===== src/rtl/scan_hex_pkg.sv =====
// Shared encodings for the debug-unit receive-side scanner.
package scan_hex_pkg;

  typedef enum logic [1:0] {
    SCAN_IDLE = 2'd0,
    SCAN_BYTE = 2'd1,
    SCAN_WORD = 2'd2,
    SCAN_DONE = 2'd3
  } scan_state_t;

  localparam logic [7:0] CH_US = 8'h5F;
  localparam logic [7:0] CH_BS = 8'h08;
  localparam logic [7:0] CH_SP = 8'h20;
  localparam logic [7:0] CH_CR = 8'h0D;
  localparam logic [7:0] CH_LF = 8'h0A;

endpackage


===== src/rtl/scan_hex_c2h_nibble.sv =====
// ASCII hex digit decoder: '0'-'9', 'A'-'F', 'a'-'f' -> nibble value.
module c2h_nibble (
  input  logic [7:0] i_ch,
  output logic       o_is_hex,
  output logic [3:0] o_nib
);

  always_comb begin
    o_is_hex = 1'b1;
    o_nib    = 4'h0;
    if (i_ch >= 8'h30 && i_ch <= 8'h39)      o_nib = 4'(i_ch - 8'h30);
    else if (i_ch >= 8'h41 && i_ch <= 8'h46) o_nib = 4'(i_ch - 8'h37);
    else if (i_ch >= 8'h61 && i_ch <= 8'h66) o_nib = 4'(i_ch - 8'h57);
    else                                     o_is_hex = 1'b0;
  end

endmodule


===== src/rtl/scan_hex.sv =====
// Parses rx characters into a raw byte or a hex word for the DCP.
// SCAN_ECHO_EN adds echo_vld/echo_d, re-emitting accepted characters.
module scan_hex
  import scan_hex_pkg::*;
#(
  parameter int MAX_DIGITS = 8,
  parameter int DIN_W      = 32
) (
  input  logic             clk,
  input  logic             rstn,
  input  logic             req_rx,
  input  logic             type_rx,
  input  logic             vld_rx,
  input  logic [7:0]       d_rx,
  output logic [DIN_W-1:0] din_rx,
  output logic             err_rx,
  output logic             ack_rx
`ifdef SCAN_ECHO_EN
  ,
  output logic             echo_vld,
  output logic [7:0]       echo_d
`endif
);

  // Digits beyond MAX_DIGITS fall off the top of the accumulator.
  localparam logic [DIN_W-1:0] ACC_MASK = (4*MAX_DIGITS >= DIN_W) ? {DIN_W{1'b1}}
                                        : ((DIN_W'(1) << (4*MAX_DIGITS)) - DIN_W'(1));
  localparam logic [3:0]       MAXD     = 4'(MAX_DIGITS);

  scan_state_t      r_state, w_state_n;
  logic [DIN_W-1:0] r_acc, w_acc_n, r_din, w_din_n;
  logic [3:0]       r_cnt, w_cnt_n;
  logic             r_err, w_err_n, r_ack, w_ack_n;
  logic             r_req_q, r_req_d, r_type_q, w_req_edge;
  logic             w_is_hex, w_ws;
  logic [3:0]       w_nib;

  c2h_nibble u_c2h (.i_ch(d_rx), .o_is_hex(w_is_hex), .o_nib(w_nib));

  assign w_req_edge = r_req_q & ~r_req_d;
  assign w_ws       = (d_rx == CH_SP) || (d_rx == CH_CR) || (d_rx == CH_LF);

  always_comb begin
    w_state_n = r_state;
    w_acc_n   = r_acc;
    w_cnt_n   = r_cnt;
    w_din_n   = r_din;
    w_err_n   = r_err;
    w_ack_n   = 1'b0;
    case (r_state)
      SCAN_IDLE: if (w_req_edge) begin
        w_acc_n   = '0;
        w_cnt_n   = '0;
        w_err_n   = 1'b0;
        w_state_n = r_type_q ? SCAN_WORD : SCAN_BYTE;
      end
      SCAN_BYTE: if (vld_rx) begin
        w_din_n   = DIN_W'(d_rx);
        w_state_n = SCAN_DONE;
      end
      SCAN_WORD: if (vld_rx) begin
        if (w_is_hex) begin
          w_acc_n = {r_acc[DIN_W-5:0], w_nib} & ACC_MASK;
          if (r_cnt < MAXD) w_cnt_n = r_cnt + 4'd1;
        end else if (d_rx == CH_BS) begin
          if (r_cnt != 4'd0) begin
            w_acc_n = r_acc >> 4;
            w_cnt_n = r_cnt - 4'd1;
          end
        end else if (w_ws) begin
          if (r_cnt != 4'd0) begin
            w_din_n   = r_acc;
            w_err_n   = 1'b0;
            w_state_n = SCAN_DONE;
          end
        end else if (d_rx != CH_US) begin
          w_din_n   = r_acc;
          w_err_n   = 1'b1;
          w_state_n = SCAN_DONE;
        end
      end
      SCAN_DONE: begin
        w_ack_n   = 1'b1;
        w_state_n = SCAN_IDLE;
      end
      default: w_state_n = SCAN_IDLE;
    endcase
  end

  always_ff @(posedge clk or negedge rstn) begin
    if (!rstn) begin
      r_state  <= SCAN_IDLE;
      r_acc    <= '0;
      r_cnt    <= '0;
      r_din    <= '0;
      r_err    <= 1'b0;
      r_ack    <= 1'b0;
      r_req_q  <= 1'b0;
      r_req_d  <= 1'b0;
      r_type_q <= 1'b0;
    end else begin
      r_state  <= w_state_n;
      r_acc    <= w_acc_n;
      r_cnt    <= w_cnt_n;
      r_din    <= w_din_n;
      r_err    <= w_err_n;
      r_ack    <= w_ack_n;
      r_req_q  <= req_rx;
      r_req_d  <= r_req_q;
      r_type_q <= type_rx;
    end
  end

  assign din_rx = r_din;
  assign err_rx = r_err;
  assign ack_rx = r_ack;

`ifdef SCAN_ECHO_EN
  logic       r_echo_vld;
  logic [7:0] r_echo_d;

  always_ff @(posedge clk or negedge rstn) begin
    if (!rstn) begin
      r_echo_vld <= 1'b0;
      r_echo_d   <= 8'h00;
    end else begin
      r_echo_vld <= vld_rx && (r_state == SCAN_BYTE || r_state == SCAN_WORD);
      r_echo_d   <= d_rx;
    end
  end

  assign echo_vld = r_echo_vld;
  assign echo_d   = r_echo_d;
`endif

endmodule


===== config.mk =====
export PLATFORM = ihp-sg13g2
export DESIGN_NAME = scan_hex
export DESIGN_NICKNAME = d
export VERILOG_FILES = /design/src/rtl/scan_hex_pkg.sv /design/src/rtl/scan_hex_c2h_nibble.sv /design/src/rtl/scan_hex.sv
export SDC_FILE = /design/constraint.sdc
export NUM_CORES = 1
export LEC_CHECK = 0
export ABC_AREA = 1
export BUFFER_PORTS_ARGS = -buffer_cell sg13g2_buf_2
export CORE_UTILIZATION = 53
export CTS_CLUSTER_DIAMETER = 80
export DETAILED_ROUTE_END_ITERATION = 6
export PLACE_DENSITY = 0.84
export SYNTH_ARGS = -nofsm -noshare
export SYNTH_HDL_FRONTEND = slang
export SYNTH_SLANG_ARGS = --single-unit
export TNS_END_PERCENT = 50

===== constraint.sdc =====
create_clock -name clk -period 1.6 [get_ports clk]
set_input_delay 0.48 -clock clk [delete_from_list [all_inputs] [get_ports clk]]
set_output_delay 0.48 -clock clk [all_outputs]
set_load 0.005 [all_outputs]

* After elaboration in Yosys (flattened, before gate mapping) *
Index checks and enable logic that the tools add are counted.
W data, S select, Z words.

cells by class
  equal/unequal tests = 18
  $lt $le $gt $ge = 7
  reductions and logical operators = 14
  $mul = 0
  div/mod/pow operators = 0
  shifts and indexed selects = 0
  $add $sub $neg = 5
  mux-type cells = 46
  bitwise gates (word level) = 2

operators by type and width
  cell                   number
  $mux W32               12
  $pmux W32 S2           2
  $mux W4                9
  $eq A8 B4 Y1 const B   3
  $reduce_and A7 Y1      3
  $mux W2                9
  $ge A8 B7 Y1 const B   2
  $le A8 B7 Y1 const B   2
  $mux W1                11
  $ne A2 B2 Y1 const B   5
  $ne A3 B3 Y1 const B   3
  $eq A8 B6 Y1 const B   1
  $ge A8 B6 Y1 const B   1
  $le A8 B6 Y1 const B   1
  $ne A8 B7 Y1 const B   1
  $pmux W2 S4            1
  $pmux W4 S2            1
  $sub A4 B1 Y4 const B  2
  $sub A4 B3 Y4 const B  2
  $ne A3 B2 Y1 const B   2
  $reduce_and A6 Y1      1
  $reduce_and A5 Y1      1
  $add A4 B1 Y4 const B  1
  $eq A2 B2 Y1 const B   2
  other kinds (10)       14

word-level totals
  ROM bits = 0
  output and inout port bits = 34
  bits in writable memories = 0
  bits in latches = 0
  memories kept = 0
  input port bits = 13
  flip-flop bits (word level) = 75
  logic and storage cells = 101

* Logic depth before layout (Yosys ltp) *
Gate-level depths: netlist of run 1.

  depth after elaboration = 8
  depth in mapped cells = 14
  depth with buffers taken out = 13

* By module *
From an unflattened synthesis of run 1, not the netlist that was laid out.

second synthesis, totals
  cell total of the unflattened synthesis = 438
  area, all modules = 7234.8 um^2

by module, submodules not included
  module      seq. area each (um^2)  area an instance (um^2)  cells each  times used
  scan_hex    3674.2                 6984.4                   412         1
  c2h_nibble  0.0                    250.4                    26          1

* Least setup slack after synthesis of run 1 *
Ideal clock, no wire load.

  path kind = in2reg
  start = input port d_rx[1]
  end = register r_din[30] (netlist: din_rx[30])
  arrival = 1488 ps
  setup time = 118 ps
  path slack = -6 ps
  stages on the path = 14
  required time = 1482 ps
  path buffers = 4
  cells stage by stage = buf_8 -> nor2_2 -> nand2_2 -> nand3_1 -> nand2_1 -> buf_8 -> nand2_2 -> inv_1 -> nor4_2 -> buf_4 -> nand2_2 -> buf_4 -> nor2b_1 -> nor2_1

between the ends
  longest elaborated chain between the ends = 8
  elaborated cells between the ends (all ways) = 29
  those cells by class = 6 x order compare; 9 x eq/ne; 8 x mux; 6 x reduce/logical

RTL lines
  item                                                                  RTL line         text
  start: declaration                                                    scan_hex.sv:14   input logic [7:0] d_rx,
  parallel branches: the longest is 8 deep, another holds $ge A8 B7 Y1  --
  end signal: assignment                                                scan_hex.sv:105  r_din <= w_din_n;
  end: declaration                                                      scan_hex.sv:31   logic [DIN_W-1:0] r_acc, w_acc_n, r_din, w_din_n;

Several ways; the timed one is not identified. The select of a mux whose other input is x is not followed.
A chain may end at the register's enable or synchronous reset.

* Worst setup path in the final report of run 1 *
  start = input port d_rx[7]
  end = register r_acc[6]

between the ends
  longest elaborated chain between the ends = 8
  elaborated cells between the ends (all ways) = 19
  those cells by class = 6 x order compare; 3 x eq/ne; 6 x mux; 4 x reduce/logical

RTL lines
  item                                                 RTL line                   text
  $ge A8 B7 Y1 / $le A8 B7 Y1 (equally long branches)  scan_hex_c2h_nibble.sv:13  else if (i_ch >= 8'h61 && i_ch <= 8'h66) o_nib = 4'(i_ch - 8'h57);
  $logic_and A1 B1 Y1                                  scan_hex_c2h_nibble.sv:13
  $mux W1                                              scan_hex_c2h_nibble.sv:13
  $mux W1                                              scan_hex_c2h_nibble.sv:12  else if (i_ch >= 8'h41 && i_ch <= 8'h46) o_nib = 4'(i_ch - 8'h37);
  $mux W1                                              scan_hex_c2h_nibble.sv:11  if (i_ch >= 8'h30 && i_ch <= 8'h39) o_nib = 4'(i_ch - 8'h30);
  $mux W32                                             scan_hex.sv:62             if (w_is_hex) begin
  $mux W32                                             scan_hex.sv:61             SCAN_WORD: if (vld_rx) begin
  $pmux W32 S2                                         scan_hex.sv:50             case (r_state)
  end signal: assignment                               scan_hex.sv:103            r_acc <= w_acc_n;
  end: declaration                                     scan_hex.sv:31

Several ways; a longest one is shown, not always the timed one. The select of a mux whose other input is x is not followed.

==> results.py, run 1 <==
metrics = {
    "placed_design": {
        "gp_congestion": 0.466,
        "port_buffers": 46,
        "dp_cells": 611,
        "detailedPlace.worstSlack_ns": -0.345,
        "hpwl_um": 11100,
    },
    "sta": {
        "setup_tns_ns": 0,
        "slew_violations": 0,
        "period_minus_slack_ns": 1.52,
        "worstMarginPinSlew_ns": 0.231,
        "setup_viol": 0,
        "setup_ws_ns": 0.0758,
        "slew_headroom_pct": 90.8,
        "hold_ws_ns": 0.208,
        "drv_fanout": 1,
        "clock-skew-final_ns": 0.00730,
        "hold_viol": 0,
        "fmax_mhz": 656,
        "finalCritPeriodShare_pct": 95.3,
    },
    "logic_synthesis": {
        "synth_area_um2": 7190,
        "ys_seq_area_share_pct": 51.1,
        "syn-num-nets": 514,
        "yosys.area.top_type_share_pct": 51.1,
        "avgSynthCellArea_um2": 14.3,
        "synth_area_leaders": "dfrbpq_1, nand2_1, o21ai_1",
        "ys_ff_latch": 75,
        "synth_top_area_cell": "dfrbpq_1",
        "ys_types": 27,
        "syn-instance-count": 501,
        "ys_warn_count": 1,
    },
    "worst_setup_path": {
        "crit_top_cell": "buf_2",
        "critical_path_buf_inv_count": 8,
        "crit_fanout": 8,
        "crit_arrival_ns": 1.71,
        "slowest_delay_ns": 0.14,
        "cp-end-kind": "register",
        "criticalPathCategory": "in2reg",
        "start_kind": "input pin",
        "cpLargestDelayFamily": "buffers and inverters",
        "r2r_start": "r_state[0]",
        "crit_chain": "buf_2 > inv_1 > nand2_1 > nor2_2 > nand3_1 > nand2_2 > buf_2 > inv_1 > nand2_1 > nand2b_2 > inv_2 > buf_2 > buf_8 > buf_2 > nand2_1 > o21ai_1",
        "cp-startpoint": "d_rx[7]",
        "cp.required_ns": 1.79,
        "slowest_stage": "nand3_1",
    },
    "detailed_routing": {
        "vias": 3769,
        "ant_nets": 0,
        "first_pass_iters": 4,
        "finalWirelength_um": 14000,
        "viasPerCell": 5.95,
        "drt-initial-drc-count": 344,
        "drc_errors": 0,
        "wire_per_inst_um": 22.2,
    },
    "worst_hold_path": {
        "hold_start": "r_req_q",
        "hp-class": "reg2reg",
    },
    "power_and_ir_drop": {
        "powerDensity_nw_per_um2": 821,
        "leakage_nw": 343,
        "switching_share_pct": 27.6,
        "seqPwrFrac_pct": 50.9,
        "p_comb_share_pct": 31.3,
        "total_power_w": 0.00704,
        "p_sw_w": 0.00194,
        "ir_drop_v": 0.00848,
        "p_int_w": 0.00510,
        "clock_power_share_pct": 17.8,
    },
    "global_routing": {
        "grt_overflow": 0,
        "grt_max_degree": 17,
        "antenna_found_initial": 0,
        "grtUsageTotal_pct": 8.55,
        "grt_pass1_wl_um": 23100,
        "grt_pass1_vias": 3657,
    },
    "layout": {
        "syn_to_final_growth_pct": 19.4,
        "fin_cells": 633,
        "final_net_count": 643,
        "antenna_cells": 0,
        "layout-drive-gt1-share_pct": 16.6,
    },
    "floorplan": {
        "die_h_um": 151,
        "rows": 30,
        "coreArea_um2": 13200,
        "die_w_um": 151,
        "start_util_pct": 54.6,
        "num_io_pins": 47,
        "dieArea_um2": 22900,
        "taps": 0,
    },
    "cts": {
        "numCtsBuffers": 17,
        "clk_pin_slew_worst_paths_ns": 0.03,
        "cts_tree": "done",
        "postCtsSetupBuffers": 0,
        "clockBufferDepth": 2,
        "clockRootBuffer": "buf_4",
        "postCtsHoldBufs": 0,
        "clock_latency_ns": 0.33,
        "cts.sinks": 75,
        "htree_levels": 4,
    },
    "outcome": {
        "outcome": "finished, violations left",
        "violations": "fanout limit",
    },
    "run": {
        "max-cap-violations": 0,
    },
}
state kept, by name, indices dropped and copies added, names as in the netlist:
name / cells
r_cnt: 4
err_rx: 1
ack_rx: 1
din_rx: 32
r_req_d: 1
r_acc: 32
r_req_q: 1
r_type_q: 1
r_state: 2
per-stage QoR:
stage	instance area, um^2	util, %
floorplan	7190	-
global placement	8140	61.8
detailed placement	8150	61.8
CTS	8570	65.0
global route	8580	65.1
finish	8580	65.1
layout by cell type, fill, tap and decap left out:
| master | Yosys | final |
|---|---|---|
| buf_1 | 12 | 63 |
| and3_1 | 1 | 1 |
| dfrbpq_1 | 75 | 75 |
| xor2_1 | 1 | 1 |
| buf_8 | 6 | 27 |
| nor2_1 | 41 | 40 |
| nand2b_2 | 1 | 1 |
| buf_2 | 5 | 62 |
| inv_2 | 0 | 1 |
| nand3b_1 | 2 | 2 |
| nor4_2 | 1 | 1 |
| or2_1 | 1 | 1 |
| nor2_2 | 1 | 2 |
| mux2_1 | 1 | 1 |
| nor3_1 | 2 | 2 |
| o21ai_1 | 48 | 48 |
| nand2_2 | 3 | 5 |
| nand2_1 | 135 | 133 |
| a22oi_1 | 26 | 26 |
| xnor2_1 | 2 | 2 |
| nor3_2 | 1 | 1 |
| nand3_1 | 38 | 38 |
| nand4_1 | 1 | 1 |
| a21oi_1 | 9 | 9 |
| nor2b_1 | 7 | 7 |
| nand2b_1 | 4 | 4 |
| inv_1 | 70 | 74 |
| buf_4 | 7 | 5 |
power groups by stage:
stage               combinational [W]  clock, W  sequential [W]
finish                        0.00221   0.00125         0.00358
detailed placement            0.00217         0         0.00361
CTS                           0.00221   0.00127         0.00359
global placement              0.00209         0         0.00359
global route                  0.00246   0.00136         0.00363
floorplan                     0.00130         0         0.00358
kinds of logic after synthesis:
group           Yosys count  share of synthesized area (%)
buf+inv                 100                           10.5
flops                    75                           51.1
simple gates            239                           26.4
compound gates           83                           11.1
xor+xnor                  3                          0.606
mux                       1                          0.252
Yosys cell counts (all sizes together):
cell    count
a21oi       9
nor2b       7
nand3      38
nor4        1
nand3b      2
nor2       42
xnor2       2
or2         1
a22oi      26
dfrbpq     75
nand2     138
mux2        1
nand4       1
buf        30
nand2b      5
o21ai      48
inv        70
xor2        1
nor3        3
and3        1
final cells by class:
cell class | count | area, um^2
clock buffer | 17 | 392
sequential | 75 | 3670
multi-input combinational | 326 | 2770
timing repair buffer | 140 | 1340
inverter | 70 | 383
fill | 653 | 4590
clock inverter | 5 | 27.2
worst register-to-register path, stage delays in order, from the launching register on:
cell      delay, ns
dfrbpq_1       0.21
inv_1          0.06
nand2_1        0.14
nor2_1         0.11
nand4_1        0.16
nand2_1        0.07
nand2_1        0.07
nand2b_2       0.05
inv_2          0.05
buf_2          0.11
buf_8          0.08
buf_2          0.10
o21ai_1        0.10
repair_timing:
action | 4_1_cts | 5_1_grt
hold endpoints to repair | 0 | 0
pin swaps | 0 | 1
resized for setup | 1 | 4
endpoints found under the setup margin | 4 | 11
path summary, 6_finish.rpt:
path | cells past startpoint | slack, ns | end
worst max-delay path | 16 | 0.08 | r_acc[6]
worst min-delay path | 0 | 0.21 | r_req_d
worst max register to register | 12 | 0.15 | r_acc[6]
worst min register to register | 0 | 0.21 | r_req_d
max in group asynchronous | 3 | 0.80 | din_rx[26]
min in group asynchronous | 1 | 0.41 | din_rx[23]
routing by layer:
layer	GRT usage (%)	wire, um	up-vias
Metal1	-	-	1916
Metal2	24.0	7500	1693
Metal3	11.5	5430	157
Metal4	0.375	1070	3
Metal5	0	22	-
(Power assumes the default switching activity.)
==> inputs of run 2 (changes only) <==
Settings changed: CORE_UTILIZATION 53 to 34, PLACE_DENSITY 0.84 to 0.6, SYNTH_HIERARCHICAL from default to 1.
==> run 2 against run 1 <==
Against the previous run:
- the run still ends with fanout limit unresolved
- die area increased by 43%
- clock-buffer cell count unchanged
- non-clock buffer count increased by 1
- worst hold slack about the same
- largest cell class unchanged
- combinational power decreased by 10%
- utilization decreased by 23 points
- global-route usage decreased by 2.8 points
==> results.py, run 2 <==
metrics = {
    "outcome": {
        "outcome": "finished, violations left",
        "violations": "fanout limit",
    },
    "sta": {
        "setup_viol": 0,
        "worstMarginPinSlew_ns": 0.268,
        "clock-skew-final_ns": 0.00529,
        "hold_viol": 0,
        "fmax_mhz": 683,
        "setup_tns_ns": 0,
        "slew_violations": 0,
        "rsz0062_at_grt": "no",
        "finalCritPeriodShare_pct": 91.5,
        "drv_fanout": 1,
        "slew_headroom_pct": 89.3,
        "period_minus_slack_ns": 1.46,
    },
    "detailed_routing": {
        "first_pass_iters": 4,
        "vias": 3358,
        "finalWirelength_um": 13200,
        "drt-initial-drc-count": 170,
        "drc_errors": 0,
        "wire_per_inst_um": 22.8,
        "ant_nets": 0,
        "viasPerCell": 5.83,
    },
    "global_routing": {
        "grtUsageTotal_pct": 5.71,
        "grt_pass1_vias": 3476,
        "grt_overflow": 0,
        "grt_pass1_wl_um": 22100,
        "antenna_found_initial": 0,
        "grt_max_degree": 17,
    },
    "layout": {
        "syn_to_final_growth_pct": 22.4,
        "layout-drive-gt1-share_pct": 28.1,
        "antenna_cells": 0,
        "fin_area_um2": 8860,
        "layout_common_cells": "nand2_1, dfrbpq_1, buf_1",
        "final_net_count": 586,
    },
    "logic_synthesis": {
        "synth_top_area_cell": "dfrbpq_1",
        "ys_seq_area_share_pct": 50.8,
        "synth_top_flop_cell": "dfrbpq_1",
        "ys_ff_latch": 75,
        "ys_warn_count": 4,
        "syn-num-nets": 451,
        "synth_area_um2": 7240,
        "synth_area_leaders": "dfrbpq_1, nand2_1, o21ai_1",
        "synth_common_cells": "dfrbpq_1, nand2_1, o21ai_1",
        "yosys.area.top_type_share_pct": 50.8,
        "syn-instance-count": 438,
        "ys_types": 28,
        "avgSynthCellArea_um2": 16.5,
    },
    "worst_setup_path": {
        "crit_chain": "buf_2 > nor3_1 > o21ai_1 > nand2_2 > xor2_1 > nor2_1 > a21oi_1 > buf_1 > xor2_1 > nand3_1 > o21ai_1",
        "cp.required_ns": 1.76,
        "start_kind": "input pin",
        "crit_cells": 11,
        "endpoint": "r_cnt[2]",
        "ff2ff_path_depth": 7,
        "timing.rr.end": "din_rx[16]",
        "crit_arrival_ns": 1.63,
        "cp-startpoint": "d_rx[7]",
        "cpLargestDelayFamily": "simple AND/OR/NAND/NOR gates",
        "reg2reg_setup_slack_ns": 0.29,
        "slowest_stage": "xor2_1",
        "crit_fanout": 5,
        "cp-end-kind": "register",
        "r2r_start": "r_state[1]",
        "slowest_delay_ns": 0.17,
        "criticalPathCategory": "in2reg",
        "critical_path_buf_inv_count": 2,
    },
    "run": {
        "max-cap-violations": 0,
    },
    "cts": {
        "postCtsSetupBuffers": 0,
        "cts_tree": "done",
        "clockBufferDepth": 2,
        "cts_resized": 0,
        "htree_levels": 4,
        "clk_pin_slew_worst_paths_ns": 0.03,
        "cts.sinks": 75,
        "clock_latency_ns": 0.29,
        "numCtsBuffers": 17,
        "postCtsHoldBufs": 0,
        "clockRootBuffer": "buf_8",
    },
    "floorplan": {
        "coreArea_um2": 20900,
        "taps": 0,
        "dieArea_um2": 32700,
        "num_io_pins": 47,
        "start_util_pct": 34.6,
        "die_w_um": 181,
        "die_h_um": 181,
        "rows": 38,
    },
    "placed_design": {
        "hpwl_um": 10100,
        "port_buffers": 46,
        "placed_cell_area_um2": 8080,
        "gp_congestion": 0.467,
    },
    "power_and_ir_drop": {
        "leakage_nw": 807,
        "ir_drop_v": 0.0102,
        "powerDensity_nw_per_um2": 859,
    },
    "worst_hold_path": {
        "hp-class": "reg2reg",
    },
}
## run 2: layer usage
layer | routed length, um | share of wire [%] | track usage, %
Metal4 | 390 | 3.0 | 0
Metal3 | 5720 | 43 | 8.60
Metal5 | 0 | 0 | 0
Metal2 | 7050 | 54 | 15.0
## run 2: logic make-up after synthesis
| family | Yosys count | synth area share, % |
|---|---|---|
| AOI/OAI and AO/OA | 122 | 16.9 |
| xor gates and xnor gates | 4 | 0.803 |
| buffers and inverters | 65 | 10.8 |
| DFF | 75 | 50.8 |
| and+or+nand+nor | 172 | 20.8 |
## run 2: how the worst min path moves through the flow
stage | from | end | slack (ns) | depth (start not counted)
floorplan | r_req_q | r_req_d | 0.19 | 0
global placement | r_req_q | r_req_d | 0.20 | 0
detailed placement | r_req_q | r_req_d | 0.20 | 0
CTS | r_req_q | r_req_d | 0.21 | 0
global route | r_req_q | r_req_d | 0.22 | 0
finish | r_req_q | r_req_d | 0.21 | 0
## run 2: layout make-up
type	instances	area (um^2)
multi-input cells	298	2780
flip-flops and latches	75	3670
inverters	40	243
clock buffers	17	749
clock inverters	5	27.2
fillers	1302	12000
repair buffers	141	1380
## run 2: worst reg2reg max path: stages (launching register included)
cell	delay, ns
dfrbpq_1	0.25
inv_2	0.07
nor2_2	0.12
buf_1	0.20
buf_1	0.19
buf_1	0.18
nand2_1	0.10
a21oi_2	0.08
## run 2: stage by stage
stage	hold WS [ns]	worst slack (ns)	utilization, %	cells	power, W
2_1_floorplan	0.194	0.00360	-	438	0.00495
3_3_place_gp	0.201	-0.0908	38.7	554	0.00548
3_5_place_dp	0.202	-0.129	38.7	554	0.00551
4_1_cts	0.211	0.168	42.4	576	0.00768
5_1_grt	0.220	0.0305	42.4	576	0.00801
6_report	0.208	0.136	42.4	576	0.00761
## run 2: report_power, final
part	internal, W	switching [W]
clock	0.00150	0.000633
combinational	0.000920	0.00106
sequential	0.00326	0.000229
total	0.00569	0.00192
==> inputs of run 3 (changes only) <==
Settings changed: CORE_ASPECT_RATIO from default to 0.75, PLACE_DENSITY 0.6 to 0.58.
Clock period 1.6 ns to 1.83 ns, I/O delays scaled along.
==> run 3 against run 2 <==
Against the previous run:
- non-clock buffer count decreased by 30
- clock skew increased by 0.0016 ns
- critical path type unchanged
- worst hold slack about the same
- the run still ends with fanout limit unresolved
- die area increased by 0.33%
- largest power group unchanged
- first-iteration DRC count increased by 13%
- flip-flop and latch count unchanged
==> results.py, run 3 (synthesis results as in run 2) <==
metrics = {
    "floorplan": {
        "taps": 0,
        "die_h_um": 161,
        "rows": 33,
        "coreArea_um2": 21000,
        "dieArea_um2": 32800,
        "start_util_pct": 34.5,
        "num_io_pins": 47,
        "die_w_um": 203,
    },
    "sta": {
        "finalCritPeriodShare_pct": 84.9,
        "drv_fanout": 1,
        "hold_viol": 0,
        "setup_ws_ns": 0.277,
        "clock-skew-final_ns": 0.00686,
        "setup_viol": 0,
        "worstMarginPinSlew_ns": 0.283,
        "setup_tns_ns": 0,
        "rsz0062_at_grt": "no",
        "slew_headroom_pct": 88.7,
        "slew_violations": 0,
        "fmax_mhz": 644,
        "period_minus_slack_ns": 1.55,
    },
    "global_routing": {
        "grtUsageTotal_pct": 5.84,
        "grt_pass1_vias": 3399,
        "grt_max_degree": 17,
        "antenna_found_initial": 0,
        "grt_pass1_wl_um": 21800,
        "grt_overflow": 0,
    },
    "cts": {
        "clockBufferDepth": 2,
        "numCtsBuffers": 17,
        "clk_pin_slew_worst_paths_ns": 0.03,
        "clock_latency_ns": 0.30,
        "cts_tree": "done",
        "cts_resized": 0,
        "clockRootBuffer": "buf_8",
        "postCtsSetupBuffers": 0,
        "htree_levels": 4,
        "postCtsHoldBufs": 0,
        "cts.sinks": 75,
    },
    "detailed_routing": {
        "ant_nets": 0,
        "wire_per_inst_um": 24.8,
        "first_pass_iters": 4,
        "drc_errors": 0,
        "drt-initial-drc-count": 192,
        "vias": 3225,
        "finalWirelength_um": 13500,
        "viasPerCell": 5.91,
    },
    "placed_design": {
        "hpwl_um": 10600,
        "port_buffers": 46,
        "gp_congestion": 0.461,
        "detailedPlace.worstSlack_ns": -0.0145,
    },
    "worst_setup_path": {
        "cp.required_ns": 1.99,
        "timing.rr.end": "r_cnt[1]",
        "crit_arrival_ns": 1.72,
        "slowest_delay_ns": 0.15,
        "r2r_start": "r_state[1]",
        "cpLargestDelayFamily": "simple AND/OR/NAND/NOR gates",
        "start_kind": "input pin",
        "ff2ff_path_depth": 7,
        "crit_chain": "buf_2 > nand2_1 > nor2b_1 > nor2b_2 > nand2_2 > nand2_2 > inv_2 > nor2_2 > nor2b_1 > nand2_2 > nor2_2 > buf_4 > buf_1 > nand2_1 > o21ai_1",
        "cp-end-kind": "register",
        "crit_fanout": 8,
        "slowest_stage": "buf_4",
        "crit_cells": 15,
        "criticalPathCategory": "in2reg",
        "reg2reg_setup_slack_ns": 0.48,
        "critical_path_buf_inv_count": 4,
        "crit_top_cell": "nand2_2",
    },
    "worst_hold_path": {
        "hp-class": "reg2reg",
        "hold_path_end": "r_req_d",
        "hold_start": "r_req_q",
        "hold_depth": 0,
    },
    "layout": {
        "syn_to_final_growth_pct": 17.5,
        "fin_util_pct": 40.6,
        "layout-drive-gt1-share_pct": 27.1,
        "final_net_count": 556,
        "layout_common_cells": "nand2_1, dfrbpq_1, buf_2",
        "antenna_cells": 0,
        "nFillCells": 1314,
    },
    "power_and_ir_drop": {
        "ir_drop_v": 0.0106,
        "leakage_nw": 829,
        "total_power_w": 0.00653,
        "powerDensity_nw_per_um2": 769,
    },
    "outcome": {
        "outcome": "finished, violations left",
        "violations": "fanout limit",
    },
    "run": {
        "max-cap-violations": 0,
    },
}
[run 3: through the flow]
stage / hold WS (ns) / instances / area [um^2]
floorplan: 0.194 / 438 / 7240
global placement: 0.202 / 524 / 7720
detailed placement: 0.202 / 524 / 7720
CTS: 0.212 / 546 / 8500
global route: 0.222 / 546 / 8500
finish: 0.208 / 546 / 8500
[run 3: worst register-to-register path, stage by stage (launching register included)]
cell and delay (ns):
dfrbpq_1 0.25, inv_2 0.07, nor2_2 0.11, buf_1 0.19, buf_1 0.23, a21oi_2 0.18
buf_1 0.12, o21ai_1 0.09
[run 3: how the worst max path moves through the flow]
stage | end | slack (ns) | start
final | din_rx[18] | 0.28 | d_rx[2]
after global routing | din_rx[18] | 0.17 | d_rx[2]
after CTS | din_rx[18] | 0.29 | d_rx[2]
after detailed placement | din_rx[17] | -0.01 | d_rx[2]
after global placement | r_cnt[1] | 0.05 | d_rx[7]
after floorplan | din_rx[1] | 0.13 | d_rx[1]
[run 3: power breakdown]
part	internal, W	total (W)	switching, W
registers	0.00285	0.00305	0.000200
clock network	0.00131	0.00187	0.000554
logic	0.000694	0.00161	0.000916
[run 3: per-layer routing]
layer	global-route usage, %	wire (um)	vias up
Metal1	-	-	1724
Metal2	14.1	6800	1468
Metal3	9.73	6540	33
Metal4	0	190	0
Metal5	0	0	-
[run 3: area by class of cell]
type / instances / area, um^2 / area share [%]
Sequential cell: 75 / 3670 / 43.2
Clock inverter: 5 / 27.2 / 0.320
Inverter: 40 / 240 / 2.82
Multi-Input combinational cell: 298 / 2780 / 32.7
Timing Repair Buffer: 111 / 1030 / 12.1
Clock buffer: 17 / 749 / 8.82
